==> config.mk <==
export PLATFORM = ihp-sg13g2
export DESIGN_NAME = csr_regfile_flat
export DESIGN_NICKNAME = d
export VERILOG_FILES = /design/src/rtl/csr_regfile_pkg.sv /design/src/rtl/csr_regfile_if.sv /design/src/rtl/csr_regfile_sync2.sv /design/src/rtl/csr_regfile.sv /design/src/flat_wrapper.sv
export SDC_FILE = /design/constraint.sdc
export NUM_CORES = 1
export LEC_CHECK = 0
export BUFFER_PORTS_ARGS = -buffer_cell sg13g2_buf_2
export CORE_ASPECT_RATIO = 1.75
export CORE_MARGIN = 20
export CORE_UTILIZATION = 48
export DETAILED_ROUTE_END_ITERATION = 12
export PLACE_DENSITY = 0.86
export REMOVE_ABC_BUFFERS = 1
export SLEW_MARGIN = 0
export SYNTH_ARGS = -nofsm -noshare
export SYNTH_HDL_FRONTEND = slang
export SYNTH_SLANG_ARGS = --single-unit
export TNS_END_PERCENT = 30
==> constraint.sdc <==
create_clock -name clk -period 4.4 [get_ports clk]
set_input_delay 0.66 -clock clk [delete_from_list [all_inputs] [get_ports clk]]
set_output_delay 0.66 -clock clk [all_outputs]
set_load 0.01 [all_outputs]
==> src/rtl/csr_regfile_pkg.sv <==
// Shared register map, access types and bus sizing for csr_regfile.
// Slots 4/5 (IRQ_STATUS/IRQ_ENABLE) are mapped only when CSR_REGFILE_IRQ_EN is defined.
package csr_regfile_pkg;

  localparam int DEFAULT_ADDR_WIDTH = 3;
  localparam int DEFAULT_DATA_WIDTH = 32;

  localparam int unsigned CTRL_OFS       = 0;
  localparam int unsigned CFG0_OFS       = 1;
  localparam int unsigned CFG1_OFS       = 2;
  localparam int unsigned STATUS_OFS     = 3;
  localparam int unsigned IRQ_STATUS_OFS = 4;
  localparam int unsigned IRQ_ENABLE_OFS = 5;
  localparam int unsigned SCRATCH_OFS    = 6;

  typedef enum logic [1:0] {
    ACC_RW   = 2'd0,
    ACC_RO   = 2'd1,
    ACC_W1C  = 2'd2,
    ACC_NONE = 2'd3
  } access_t;

  function automatic access_t slot_access(input int unsigned slot);
    access_t acc;
    case (slot)
      CTRL_OFS, CFG0_OFS, CFG1_OFS, SCRATCH_OFS: acc = ACC_RW;
      STATUS_OFS:                                acc = ACC_RO;
`ifdef CSR_REGFILE_IRQ_EN
      IRQ_STATUS_OFS:                            acc = ACC_W1C;
      IRQ_ENABLE_OFS:                            acc = ACC_RW;
`endif
      default:                                   acc = ACC_NONE;
    endcase
    return acc;
  endfunction

endpackage

==> src/rtl/csr_regfile_if.sv <==
// Bus-bridge request/response bundle: single-cycle request pulse, one-cycle response strobe.
interface csr_regfile_if #(
  parameter int ADDR_WIDTH = 3,
  parameter int DATA_WIDTH = 32
);
  logic                    bus_req;
  logic                    bus_req_is_wr;
  logic [ADDR_WIDTH-1:0]   bus_addr;
  logic [DATA_WIDTH-1:0]   bus_wr_data;
  logic [DATA_WIDTH/8-1:0] bus_wr_biten;
  logic                    bus_ready;
  logic                    bus_err;
  logic [DATA_WIDTH-1:0]   bus_rd_data;

  modport master (
    output bus_req, bus_req_is_wr, bus_addr, bus_wr_data, bus_wr_biten,
    input  bus_ready, bus_err, bus_rd_data
  );

  modport slave (
    input  bus_req, bus_req_is_wr, bus_addr, bus_wr_data, bus_wr_biten,
    output bus_ready, bus_err, bus_rd_data
  );
endinterface

==> src/rtl/csr_regfile_sync2.sv <==
// csr_sync2: width-parameterised two-flop synchronizer, two clk cycles of latency.
module csr_sync2 #(
  parameter int WIDTH = 32
) (
  input  logic             clk,
  input  logic             rst,
  input  logic [WIDTH-1:0] d,
  output logic [WIDTH-1:0] q
);
  logic [WIDTH-1:0] meta;

  always_ff @(posedge clk or posedge rst) begin
    if (rst) begin
      meta <= '0;
      q    <= '0;
    end else begin
      meta <= d;
      q    <= meta;
    end
  end
endmodule

==> src/rtl/csr_regfile.sv <==
// CSR block: 8-slot register file behind a request/response bus, response one cycle after request.
// Interrupt slots and irq output are compiled in only with CSR_REGFILE_IRQ_EN.
module csr_regfile
  import csr_regfile_pkg::*;
#(
  parameter int                    ADDR_WIDTH = DEFAULT_ADDR_WIDTH,
  parameter int                    DATA_WIDTH = DEFAULT_DATA_WIDTH,
  parameter logic [DATA_WIDTH-1:0] CFG0_RESET = '0
) (
  input  logic                  clk,
  input  logic                  rst,
  csr_regfile_if.slave          bus,
  input  logic [DATA_WIDTH-1:0] hw_status,
  input  logic [DATA_WIDTH-1:0] hw_event,
  output logic [DATA_WIDTH-1:0] ctrl_o,
  output logic [DATA_WIDTH-1:0] cfg0_o,
  output logic [DATA_WIDTH-1:0] cfg1_o,
  output logic                  irq
);
  localparam int NBYTES = DATA_WIDTH / 8;

  logic [DATA_WIDTH-1:0] ctrl_q, cfg0_q, cfg1_q, scratch_q, status_sync;
  logic [DATA_WIDTH-1:0] be_mask, rd_mux;
  logic [DATA_WIDTH-1:0] ready_data_q;
  logic                  ready_q, err_q, req_err, wr_en;
  logic [31:0]           slot;
  access_t               acc;

  for (genvar k = 0; k < NBYTES; k++) begin : g_be
    assign be_mask[8*k +: 8] = {8{bus.bus_wr_biten[k]}};
  end

  assign slot    = 32'(bus.bus_addr);
  assign acc     = slot_access(slot);
  assign req_err = (acc == ACC_NONE) || (bus.bus_req_is_wr && acc == ACC_RO);
  assign wr_en   = bus.bus_req && bus.bus_req_is_wr && !req_err;

  csr_sync2 #(.WIDTH(DATA_WIDTH)) u_status_sync (
    .clk (clk),
    .rst (rst),
    .d   (hw_status),
    .q   (status_sync)
  );

  always_ff @(posedge clk or posedge rst) begin
    if (rst) begin
      ctrl_q    <= '0;
      cfg0_q    <= CFG0_RESET;
      cfg1_q    <= '0;
      scratch_q <= '0;
    end else if (wr_en) begin
      case (slot)
        CTRL_OFS:    ctrl_q    <= (ctrl_q    & ~be_mask) | (bus.bus_wr_data & be_mask);
        CFG0_OFS:    cfg0_q    <= (cfg0_q    & ~be_mask) | (bus.bus_wr_data & be_mask);
        CFG1_OFS:    cfg1_q    <= (cfg1_q    & ~be_mask) | (bus.bus_wr_data & be_mask);
        SCRATCH_OFS: scratch_q <= (scratch_q & ~be_mask) | (bus.bus_wr_data & be_mask);
        default: ;
      endcase
    end
  end

`ifdef CSR_REGFILE_IRQ_EN
  logic [DATA_WIDTH-1:0] irq_status_q, irq_enable_q, w1c_clr;
  logic                  irq_q;

  assign w1c_clr = (wr_en && slot == IRQ_STATUS_OFS) ? (bus.bus_wr_data & be_mask) : '0;

  // Events are OR-ed in after the clear so a coincident event wins over W1C.
  always_ff @(posedge clk or posedge rst) begin
    if (rst) begin
      irq_status_q <= '0;
      irq_enable_q <= '0;
      irq_q        <= 1'b0;
    end else begin
      irq_status_q <= (irq_status_q & ~w1c_clr) | hw_event;
      if (wr_en && slot == IRQ_ENABLE_OFS)
        irq_enable_q <= (irq_enable_q & ~be_mask) | (bus.bus_wr_data & be_mask);
      irq_q <= |(irq_status_q & irq_enable_q);
    end
  end

  assign irq = irq_q;
`else
  logic unused_hw_event;
  assign unused_hw_event = ^hw_event;
  assign irq = 1'b0;
`endif

  always_comb begin
    rd_mux = '0;
    case (slot)
      CTRL_OFS:       rd_mux = ctrl_q;
      CFG0_OFS:       rd_mux = cfg0_q;
      CFG1_OFS:       rd_mux = cfg1_q;
      STATUS_OFS:     rd_mux = status_sync;
      SCRATCH_OFS:    rd_mux = scratch_q;
`ifdef CSR_REGFILE_IRQ_EN
      IRQ_STATUS_OFS: rd_mux = irq_status_q;
      IRQ_ENABLE_OFS: rd_mux = irq_enable_q;
`endif
      default:        rd_mux = '0;
    endcase
  end

  // Response strobe follows every request by exactly one cycle; reset drops it.
  always_ff @(posedge clk or posedge rst) begin
    if (rst) begin
      ready_q      <= 1'b0;
      err_q        <= 1'b0;
      ready_data_q <= '0;
    end else begin
      ready_q      <= bus.bus_req;
      err_q        <= bus.bus_req && req_err;
      ready_data_q <= (bus.bus_req && !bus.bus_req_is_wr && !req_err) ? rd_mux : '0;
    end
  end

  assign bus.bus_ready   = ready_q;
  assign bus.bus_err     = err_q;
  assign bus.bus_rd_data = ready_data_q;
  assign ctrl_o          = ctrl_q;
  assign cfg0_o          = cfg0_q;
  assign cfg1_o          = cfg1_q;
endmodule

==> src/flat_wrapper.sv <==
// flat-port wrapper written by rule: the top's interface ports become plain ports
module csr_regfile_flat import csr_regfile_pkg::*;
#(
  parameter int                    ADDR_WIDTH = DEFAULT_ADDR_WIDTH,
  parameter int                    DATA_WIDTH = DEFAULT_DATA_WIDTH,
  parameter logic [DATA_WIDTH-1:0] CFG0_RESET = '0
)
  (clk, rst, hw_status, hw_event, ctrl_o, cfg0_o, cfg1_o, irq, bus_bus_req, bus_bus_req_is_wr, bus_bus_addr, bus_bus_wr_data, bus_bus_wr_biten, bus_bus_ready, bus_bus_err, bus_bus_rd_data);
  csr_regfile_if #(.ADDR_WIDTH(ADDR_WIDTH), .DATA_WIDTH(DATA_WIDTH)) bus_i ();
  input  logic clk;
  input  logic rst;
  input  logic [DATA_WIDTH-1:0] hw_status;
  input  logic [DATA_WIDTH-1:0] hw_event;
  output logic [DATA_WIDTH-1:0] ctrl_o;
  output logic [DATA_WIDTH-1:0] cfg0_o;
  output logic [DATA_WIDTH-1:0] cfg1_o;
  output logic irq;
  input wire logic [$bits(bus_i.bus_req)-1:0] bus_bus_req;
  input wire logic [$bits(bus_i.bus_req_is_wr)-1:0] bus_bus_req_is_wr;
  input wire logic [$bits(bus_i.bus_addr)-1:0] bus_bus_addr;
  input wire logic [$bits(bus_i.bus_wr_data)-1:0] bus_bus_wr_data;
  input wire logic [$bits(bus_i.bus_wr_biten)-1:0] bus_bus_wr_biten;
  output wire logic [$bits(bus_i.bus_ready)-1:0] bus_bus_ready;
  output wire logic [$bits(bus_i.bus_err)-1:0] bus_bus_err;
  output wire logic [$bits(bus_i.bus_rd_data)-1:0] bus_bus_rd_data;
  assign bus_i.bus_req = bus_bus_req;
  assign bus_i.bus_req_is_wr = bus_bus_req_is_wr;
  assign bus_i.bus_addr = bus_bus_addr;
  assign bus_i.bus_wr_data = bus_bus_wr_data;
  assign bus_i.bus_wr_biten = bus_bus_wr_biten;
  assign bus_bus_ready = bus_i.bus_ready;
  assign bus_bus_err = bus_i.bus_err;
  assign bus_bus_rd_data = bus_i.bus_rd_data;
  csr_regfile #(.ADDR_WIDTH(ADDR_WIDTH), .DATA_WIDTH(DATA_WIDTH), .CFG0_RESET(CFG0_RESET)) u_core (.clk(clk), .rst(rst), .bus(bus_i), .hw_status(hw_status), .hw_event(hw_event), .ctrl_o(ctrl_o), .cfg0_o(cfg0_o), .cfg1_o(cfg1_o), .irq(irq));
endmodule
# == Word level (Yosys, flattened, before mapping) ==
# Cells that the tools add are included.
# classes
n_mux,3
eq_ne,6
n_bitwise,10
n_reduce_logical,15
# ops
cell,count
32-bit AND,5
32-bit case mux with 5 select lines,1
32-bit OR,4
32-bit logical NOT,1
32-bit two-way mux,1
32-bit NOT,1
2-bit AND reduction,4
3-bit by 2-bit equality test with 1-bit output (second input constant),2
1-bit logical AND,6
2-bit case mux with 2 select lines,1
4-bit OR reduction,1
3-bit by 1-bit equality test with 1-bit output (second input constant),1
3-bit equality test (second input constant),1
2-bit by 1-bit equality test with 1-bit output (second input constant),1
2-bit equality test (second input constant),1
1-bit logical NOT,2
1-bit logical OR,1
# totals
elab_cells,43
output_inout_bits,131
input_bits,107
regBits,226

# == Depth between registers and ports, before layout ==
# Gate-level depths: netlist (run 1).
# depth
ltp_word,9
ltp_mapped,8
ltp_nobuf,4

# == Modules after synthesis ==
# From an unflattened synthesis (run 1), not the netlist that was laid out.
# hier_totals
cells_unflattened,644
hier_area_um2,16414.7
# by_module_without_submodules
module,seq_area_each_um2,area_each_um2,cells_per_inst,n_inst
csr_regfile,7936.2,13272.1,579,1
csr_sync2,3135.3,3142.5,65,1

# == Least setup slack after synthesis (run 1) ==
# No wires, ideal clock.
# synth_timing
path_kind,input to register
startpoint,in bus_bus_addr[1]
endpoint,"reg u_core.cfg0_q[0], in the netlist u_core.cfg0_o[0]"
setup_time_ps,122
n_path_buf,4
required_time_ps,4278
slack_ps,2891
arrival_time_ps,1387
cell_stages,8
path_cell_list,buf_8 nand3b_1 buf_4 or2_1 buf_4 nor2_2 buf_8 mux2_1
# synth_between
elab_chain_cells,9
elab_cells_between_ends,14
cone_classes,6 x eq/ne; 1 x mux; 7 x reduce/logical
# synth_rtl
item,line,rtl
"start, declared",flat_wrapper.sv:20,input wire logic [$bits(bus_i.bus_addr)-1:0] bus_bus_addr;
32-bit logical NOT (tied with other cells),csr_regfile_pkg.sv:25,case (slot)
4-bit OR reduction,csr_regfile_pkg.sv:25,
2-bit case mux with 2 select lines,csr_regfile_pkg.sv:25,
2-bit by 1-bit equality test with 1-bit output,csr_regfile.sv:35,assign req_err = (acc == ACC_NONE) || (bus.bus_req_is_wr && acc == ACC_RO);
1-bit logical AND,csr_regfile.sv:35,
1-bit logical OR,csr_regfile.sv:35,
1-bit logical NOT,csr_regfile.sv:36,assign wr_en = bus.bus_req && bus.bus_req_is_wr && !req_err;
1-bit logical AND,csr_regfile.sv:36,
2-bit AND reduction (no line) (*),-,
"end signal, assigned",csr_regfile.sv:54,CFG0_OFS: cfg0_q <= (cfg0_q & ~be_mask) | (bus.bus_wr_data & be_mask);
"end, declared",csr_regfile.sv:22,"logic [DATA_WIDTH-1:0] ctrl_q, cfg0_q, cfg1_q, scratch_q, status_sync;"
# Every way passes the cells marked *; elsewhere a longest branch is shown, timed or not.
# A chain may end at the register's enable or synchronous reset.

# == Final worst setup path (run 1) ==
# layout_timing
startpoint,in bus_bus_addr[0]
endpoint,"reg u_core.cfg1_q[0], in the netlist u_core.cfg1_o[0]"
# layout_between
elab_chain_cells,9
elab_cells_between_ends,14
cone_classes,6 x eq/ne; 1 x mux; 7 x reduce/logical
# layout_rtl
item,line,rtl
32-bit logical NOT (tied with other cells),csr_regfile_pkg.sv:25,
4-bit OR reduction,csr_regfile_pkg.sv:25,
2-bit case mux with 2 select lines,csr_regfile_pkg.sv:25,
2-bit by 1-bit equality test with 1-bit output,csr_regfile.sv:35,
1-bit logical AND,csr_regfile.sv:35,
1-bit logical OR,csr_regfile.sv:35,
1-bit logical NOT,csr_regfile.sv:36,
1-bit logical AND,csr_regfile.sv:36,
2-bit AND reduction (no line) (*),-,
"end signal, assigned",csr_regfile.sv:55,CFG1_OFS: cfg1_q <= (cfg1_q & ~be_mask) | (bus.bus_wr_data & be_mask);
"end, declared",csr_regfile.sv:22,
# Marks and branches as above.

==> results of run 1 <==
## synthesized netlist by cell type (2+ instances only)
master,n
dfrbpq_1,226
mux2_1,171
a22oi_1,53
a21oi_1,25
buf_2,15
nand2_1,15
buf_4,11
o21ai_1,11
buf_8,9
nor2_2,7
buf_1,6
nand3_1,5
nor2_1,5
nor3_1,5
inv_1,3
nor2b_1,3
nor2b_2,3
and2_1,2
nand2b_1,2
## routing by layer
metal,vias to the layer above,share of wire [%],track usage [%]
Metal1,2812,-,-
Metal2,2581,53,24.1
Metal3,166,41,12.5
Metal4,0,6.8,0.166
Metal5,-,0,0
## critical path: cells and delay by family
kind,cells,cell delay (ns)
muxes,1,0.28
and+or+nand+nor,3,0.90
buffers and inverters,4,0.65
## path summary, 6_finish.rpt
kind | from | end | cells after the start | slack [ns]
max | bus_bus_addr[0] | u_core.cfg1_o[0]$_DFFE_PP0P_ | 8 | 2.04
min | u_core.u_status_sync.meta[9]$_DFF_PP0_ | u_core.u_status_sync.q[9]$_DFF_PP0_ | 0 | 0.19
max reg2reg | u_core.cfg1_o[31]$_DFFE_PP0P_ | u_core.bus.bus_rd_data[31]$_DFF_PP0_ | 4 | 3.70
min reg2reg | u_core.u_status_sync.meta[9]$_DFF_PP0_ | u_core.u_status_sync.q[9]$_DFF_PP0_ | 0 | 0.19
max in group asynchronous | rst | u_core.u_status_sync.q[5]$_DFF_PP0_ | 7 | 2.56
min in group asynchronous | rst | u_core.cfg1_o[23]$_DFFE_PP0P_ | 2 | 0.75
## power by group
group | total [W] | switching (W) | internal, W
combinational | 0.000479 | 0.000217 | 0.000262
sequential | 0.00320 | 0.000107 | 0.00310
clock | 0.00183 | 0.000592 | 0.00124
## state kept, by name, indices dropped and copies added (netlist names)
register and count:
u_core.bus.bus_rd_data 32, u_core.cfg0_o 32, u_core.cfg1_o 32, u_core.ctrl_o 32
u_core.scratch_q 32, u_core.u_status_sync.meta 32, u_core.u_status_sync.q 32, u_core.bus.bus_err 1
u_core.bus.bus_ready 1
## cells by family after synthesis
kind of cell           Yosys count  synth area share, %
AOI/OAI and AO/OA               90                 5.66
muxes                          171                 19.2
buffers and inverters           45                 3.59
other                            1               0.0450
and+or+nand+nor                 51                 2.88
DFF                            226                 68.6
## final cells by class
type / instances / area (sq um) / area share [%]
tie cells: 1 / 7.26 / 0.0371
clock buffers: 42 / 1710 / 8.73
flip-flops and latches: 226 / 11100 / 56.6
multi-input cells: 312 / 4480 / 22.9
repair buffers: 263 / 2280 / 11.6
inverters: 4 / 27.2 / 0.139
## through the flow
stage / hold slack (ns) / instance area [sq um]
finish: 0.190 / 19600
global route: 0.187 / 19600
CTS: 0.187 / 19600
detailed placement: 0.184 / 17900
global placement: 0.184 / 17900
floorplan: 0.184 / 15600
==> metrics.md, run 1 <==
| Metric | Value |
|---|---|
| CP Class | input port to register |
| WP data arrival | 2.51 ns |
| Row count | 63 |
| Slew margin rel. | 60.8% |
| Final ANT Viol Nets | 0 |
| Crit start category | input port |
| Worst-path fanout max | 8 |
| Metal2 Wirelength | 17.9 mm |
| Worst setup EP type | register |
| Avg Synthesized Cell Area | 27.6 sq um |
| Post-CTS Hold Buffers | 0 |
| Mapped Area | 16100 sq um |
| Latest clock arrival within the worst-skew pair | between 0.2 and 0.3 ns |
| HPWL Detailed | 25.8 mm |
| Fmax | 0.424 GHz |
| Leading area contributor after synthesis | dfrbpq_1 |
| Max-Cap Viols | 0 |
| Core area | 32900 sq um |
| Root Buffer | buf_8 |
| N_diodes | 0 |
| Final WL | 34.1 mm |
| Hold/Removal Path Class | register to register |
| Number of global-route vias before repair | 5833 |
| Most common cell on crit path | buf_1 |
| Synth area leaders | dfrbpq_1 69%, mux2_1 19%, a22oi_1 3.6%, a21oi_1 1.4%, buf_8 1.3% |
| Max-fanout violation count | 0 |
| Total power | 0.00551 W |
| Distinct cells, synth | 26 |
| Largest net degree at the start of global routing | 9 |
| Critical path cell sequence | buf_2, buf_1, buf_1, buf_1, nor2b_2, nand3_1, nor2_1, mux2_1 |
| Final core area utilization | 59.5% |
| Post-DR vias/cell | 6.56 |
| Run status | completed |
| Worst-path clk slew | 0.03 ns |
| Max incr delay on CP | 0.57 ns |
| Post-synthesis sequential area ratio | 68.6% |
| Post-Place Cells | 806 |
| First-pass GRT wire length | 48.8 mm |
| Setup TNS | 0 ns |
| Slowest CP cell | nor2_1 |
| Share of post-route cells with drive strength above 1 | 30.5% |
| CTS sink cnt | 226 |
| Setup violators final | 0 |
| # fillers | approximately 1600 |
| Finished Layout Cells | 848 |
| Commonest non-fill, non-tap cell in the layout | dfrbpq_1 |
| I/O Buffers | approximately 200 |
| First drt pass iteration count | 4 |
| Critical Path RT | 4.56 ns |
| Setup ws final | ~2.0 ns |
| Final net count | between 900 and 1000 |
| Commonest non-fill, non-tap cells in the layout | 226 x dfrbpq_1, 204 x buf_2, 171 x mux2_1 |
| Final Hold Vio Count | 0 |
| RSZ-0062 raised after global routing | false |
| WL per Instance | 40.2 um |
| Gpl congestion | approximately 0.55 |
| Routed Metal4 length | 2.31 mm |
| Die area | 50500 sq um |
| Seq cells post-synth | approximately 230 |
| Share of the synthesized area in the top cell type | roughly two thirds |
| Worst slack, placed | 1.76 ns |
| Tap cell count | 0 |
| Fraction of the cycle the final worst path needs | 53.6% |
| CTS tree | built |
| Power per Cell Area | 282 nW/um^2 |
| Via count | between 5000 and 6000 |
| Die Ht | between 200 and 300 um |
| Ys Warns | 1 |
| DR WL Metal3 | 13.8 mm |
| Initial antenna violation count | 0 |
| Post-CTS Setup Bufs | 0 |
| Slew Limit Fails | 0 |
| Io pins | 238 |
| TritonCTS Buffers | 38 |
| PostCTS Resize Cnt | 0 |
| Total grt overflow | 0 |
| Deepest clock path buffer count | 3 |
| Syn Inst Count | 584 |
| Slew @ Worst Pin | roughly 0.98 ns |
| Synth Flop Type | dfrbpq_1 |
| Synthesis-to-layout area growth | 21.3% |
| Tot GR Track Use | 8.91% |
| H-tree levels | 3 |
| LEAKAGE | roughly 990 nW |
| Tmin final | 2.36 ns |
| Die X-Extent | around 180 um |
| DRC | 0 |
| Setup Skew | 0.00825 ns |
| Initial core utilization | 49.0% |
| Peak VDD IR | 4.44 mV |
| DRC violation total after the first TritonRoute iteration | 397 |
No activity file was read; power rests on OpenSTA's default activity.
==> run 2, diff against run 1 <==
CORE_UTILIZATION = 50   (was 48)
clock period = 2.5 ns   (was 4.4 ns; I/O delays follow)
==> run 2 against run 1 <==
First-iteration DRC count is 31% lower; worst hold slack got worse by 0.012 ns; wire length rose by 0.63%; combinational power increased by 76%; register-to-register slack got worse by 1.9 ns; sequential share of layout area down 0.37 points; cell count rose by 1.8%; largest cell class unchanged; worst setup slack got worse by 1.1 ns; critical path depth decreased by 1.
==> metrics.md, run 2 (synthesis results as in run 1) <==
| Metric | Value |
|---|---|
| Initial antenna violation count | 0 |
| Worst r2r path cells | 4 |
| Power per Cell Area | 493 nW/um^2 |
| Hold path depth | 1 |
| Root Buffer | buf_8 |
| Logic pwr share | roughly 8.7% |
| Clk network pwr share | 33.2% |
| Final ANT Viol Nets | 0 |
| Tap cell count | 0 |
| First-pass GRT wire length | approximately 50 mm |
| Initial core utilization | 50.9% |
| Die Ht | 278 um |
| WL per Instance | 39.7 um |
| DRC violation total after the first TritonRoute iteration | approximately 270 |
| Synthesis-to-layout area growth | 22.1% |
| R2r setup slk | 1.76 ns |
| Post-CTS Hold Buffers | 0 |
| Crit start category | input port |
| Final Hold Vio Count | 0 |
| Worst flop-to-flop path startpoint | u_core.cfg1_o[31]$_DFFE_PP0P_ |
| Worst setup EP type | register |
| Gpl congestion | between 0.5 and 0.6 |
| Deepest clock path buffer count | 3 |
| Setup Skew | 0.00526 ns |
| Die X-Extent | 176 um |
| Setup TNS | 0 ns |
| TritonCTS Buffers | 38 |
| Die area | around 49000 sq um |
| Io pins | ~240 |
| Worst-path fanout max | 8 |
| DRC | 0 |
| Setup violators final | 0 |
| Hold/Removal Path Class | input port to register |
| Core area | 31700 sq um |
| Max-Cap Viols | 0 |
| LEAKAGE | just over 900 nW |
| Tmin final | 1.54 ns |
| Hold_sp | hw_status[9] |
| Post-CTS Setup Bufs | 0 |
| Register share of total power | 58.1% |
| Switching Fraction | roughly 17% |
| Tot GR Track Use | under 10% |
| PostCTS Resize Cnt | 0 |
| Largest net degree at the start of global routing | 9 |
| Commonest non-fill, non-tap cell in the layout | dfrbpq_1 |
| N_diodes | 0 |
| Via count | 5713 |
| Row count | 62 |
| H-tree levels | 3 |
| CP Class | input port to register |
| Latest clock arrival within the worst-skew pair | 0.28 ns |
| Slew @ Worst Pin | 0.595 ns |
| Run status | completed |
| Max-fanout violation count | 0 |
| HPWL Detailed | 25.9 mm |
| Peak VDD IR | 4.20 mV |
| Commonest non-fill, non-tap cells in the layout | 226 x dfrbpq_1, 207 x buf_2, 171 x mux2_1 |
| Worst reg2reg endpoint | u_core.bus.bus_rd_data[31]$_DFF_PP0_ |
| First drt pass iteration count | 4 |
| Psw | 0.00162 W |
| Critical Path RT | 2.66 ns |
| Hold Path Sink | u_core.u_status_sync.meta[9]$_DFF_PP0_ |
| Final net count | 968 |
| Final WL | ~34 mm |
| Share of post-route cells with drive strength above 1 | 30.5% |
| Int Power | 0.00809 W |
| CTS sink cnt | 226 |
| Total grt overflow | 0 |
| Worst-path clk slew | 0.02 ns |
| WP data arrival | 1.70 ns |
| RSZ-0062 raised after global routing | false |
| Fraction of the cycle the final worst path needs | 61.4% |
| Total power | slightly below 0.01 W |
| Number of global-route vias before repair | roughly 6000 |
| CTS tree | built |
| Fmax | 0.651 GHz |
| Post-DR vias/cell | roughly 6.6 |
| Slew margin rel. | 76.3% |
| Slew Limit Fails | 0 |
| I/O Buffers | about 200 |
| # fillers | between 1000 and 1500 |
-- run 2: worst max-delay path, stage by stage --
cell	delay, ns
buf_2	0.10
buf_1	0.17
buf_1	0.24
inv_1	0.07
or2_1	0.20
nor2_2	0.31
mux2_1	0.23
-- run 2: cell type report --
| class | count | area, sq um | area share (%) |
|---|---|---|---|
| sequential | 226 | 11100 | 56.2 |
| inverter | 4 | 27.2 | 0.138 |
| clock buffer | 42 | 1710 | 8.67 |
| timing repair buffer | 278 | 2410 | 12.2 |
| multi-input combinational | 312 | 4480 | 22.7 |
| tie | 1 | 7.26 | 0.0368 |
-- run 2: worst max-delay path by stage --
stage,start,depth (start not counted),slack [ns],end
6_report,bus_bus_addr[0],7,0.96,u_core.cfg0_o[22]$_DFFE_PP0P_
5_1_grt,bus_bus_addr[0],7,0.90,u_core.cfg0_o[26]$_DFFE_PP0P_
4_1_cts,bus_bus_addr[0],7,0.98,u_core.cfg0_o[21]$_DFFE_PP0P_
3_5_place_dp,bus_bus_addr[0],7,0.69,u_core.cfg0_o[26]$_DFFE_PP0P_
3_3_place_gp,bus_bus_addr[0],7,0.68,u_core.cfg0_o[26]$_DFFE_PP0P_
2_1_floorplan,rst,1,-1.91,u_core.bus.bus_err$_DFF_PP0_
-- run 2: stage by stage --
| stage | util, % | worst slack [ns] | hold slack [ns] | instance area [sq um] | std cells |
|---|---|---|---|---|---|
| 6_report | 62.1 | 0.965 | 0.177 | 19700 | 863 |
| 5_1_grt | 62.1 | 0.903 | 0.133 | 19700 | 863 |
| 4_1_cts | 62.1 | 0.984 | 0.145 | 19700 | 863 |
| 3_5_place_dp | 56.7 | 0.686 | 0.184 | 18000 | 821 |
| 3_3_place_gp | 56.7 | 0.683 | 0.184 | 18000 | 821 |
| 2_1_floorplan | - | -1.91 | 0.184 | 15600 | 543 |
-- run 2: layer usage --
layer	vias to the layer above	global-route usage [%]	routed length (um)
Metal5	-	0	0
Metal4	0	0.342	1030
Metal3	129	13.5	14200
Metal2	2732	24.8	19000
Metal1	2852	-	-
-- run 2: power groups by stage --
stage               Sequential (W)  Combinational [W]  Clock, W
global placement           0.00566           0.000833         0
CTS                        0.00565           0.000856   0.00325
detailed placement         0.00568           0.000851         0
global route               0.00569           0.000915   0.00337
floorplan                  0.00575           0.000363         0
finish                     0.00564           0.000845   0.00323
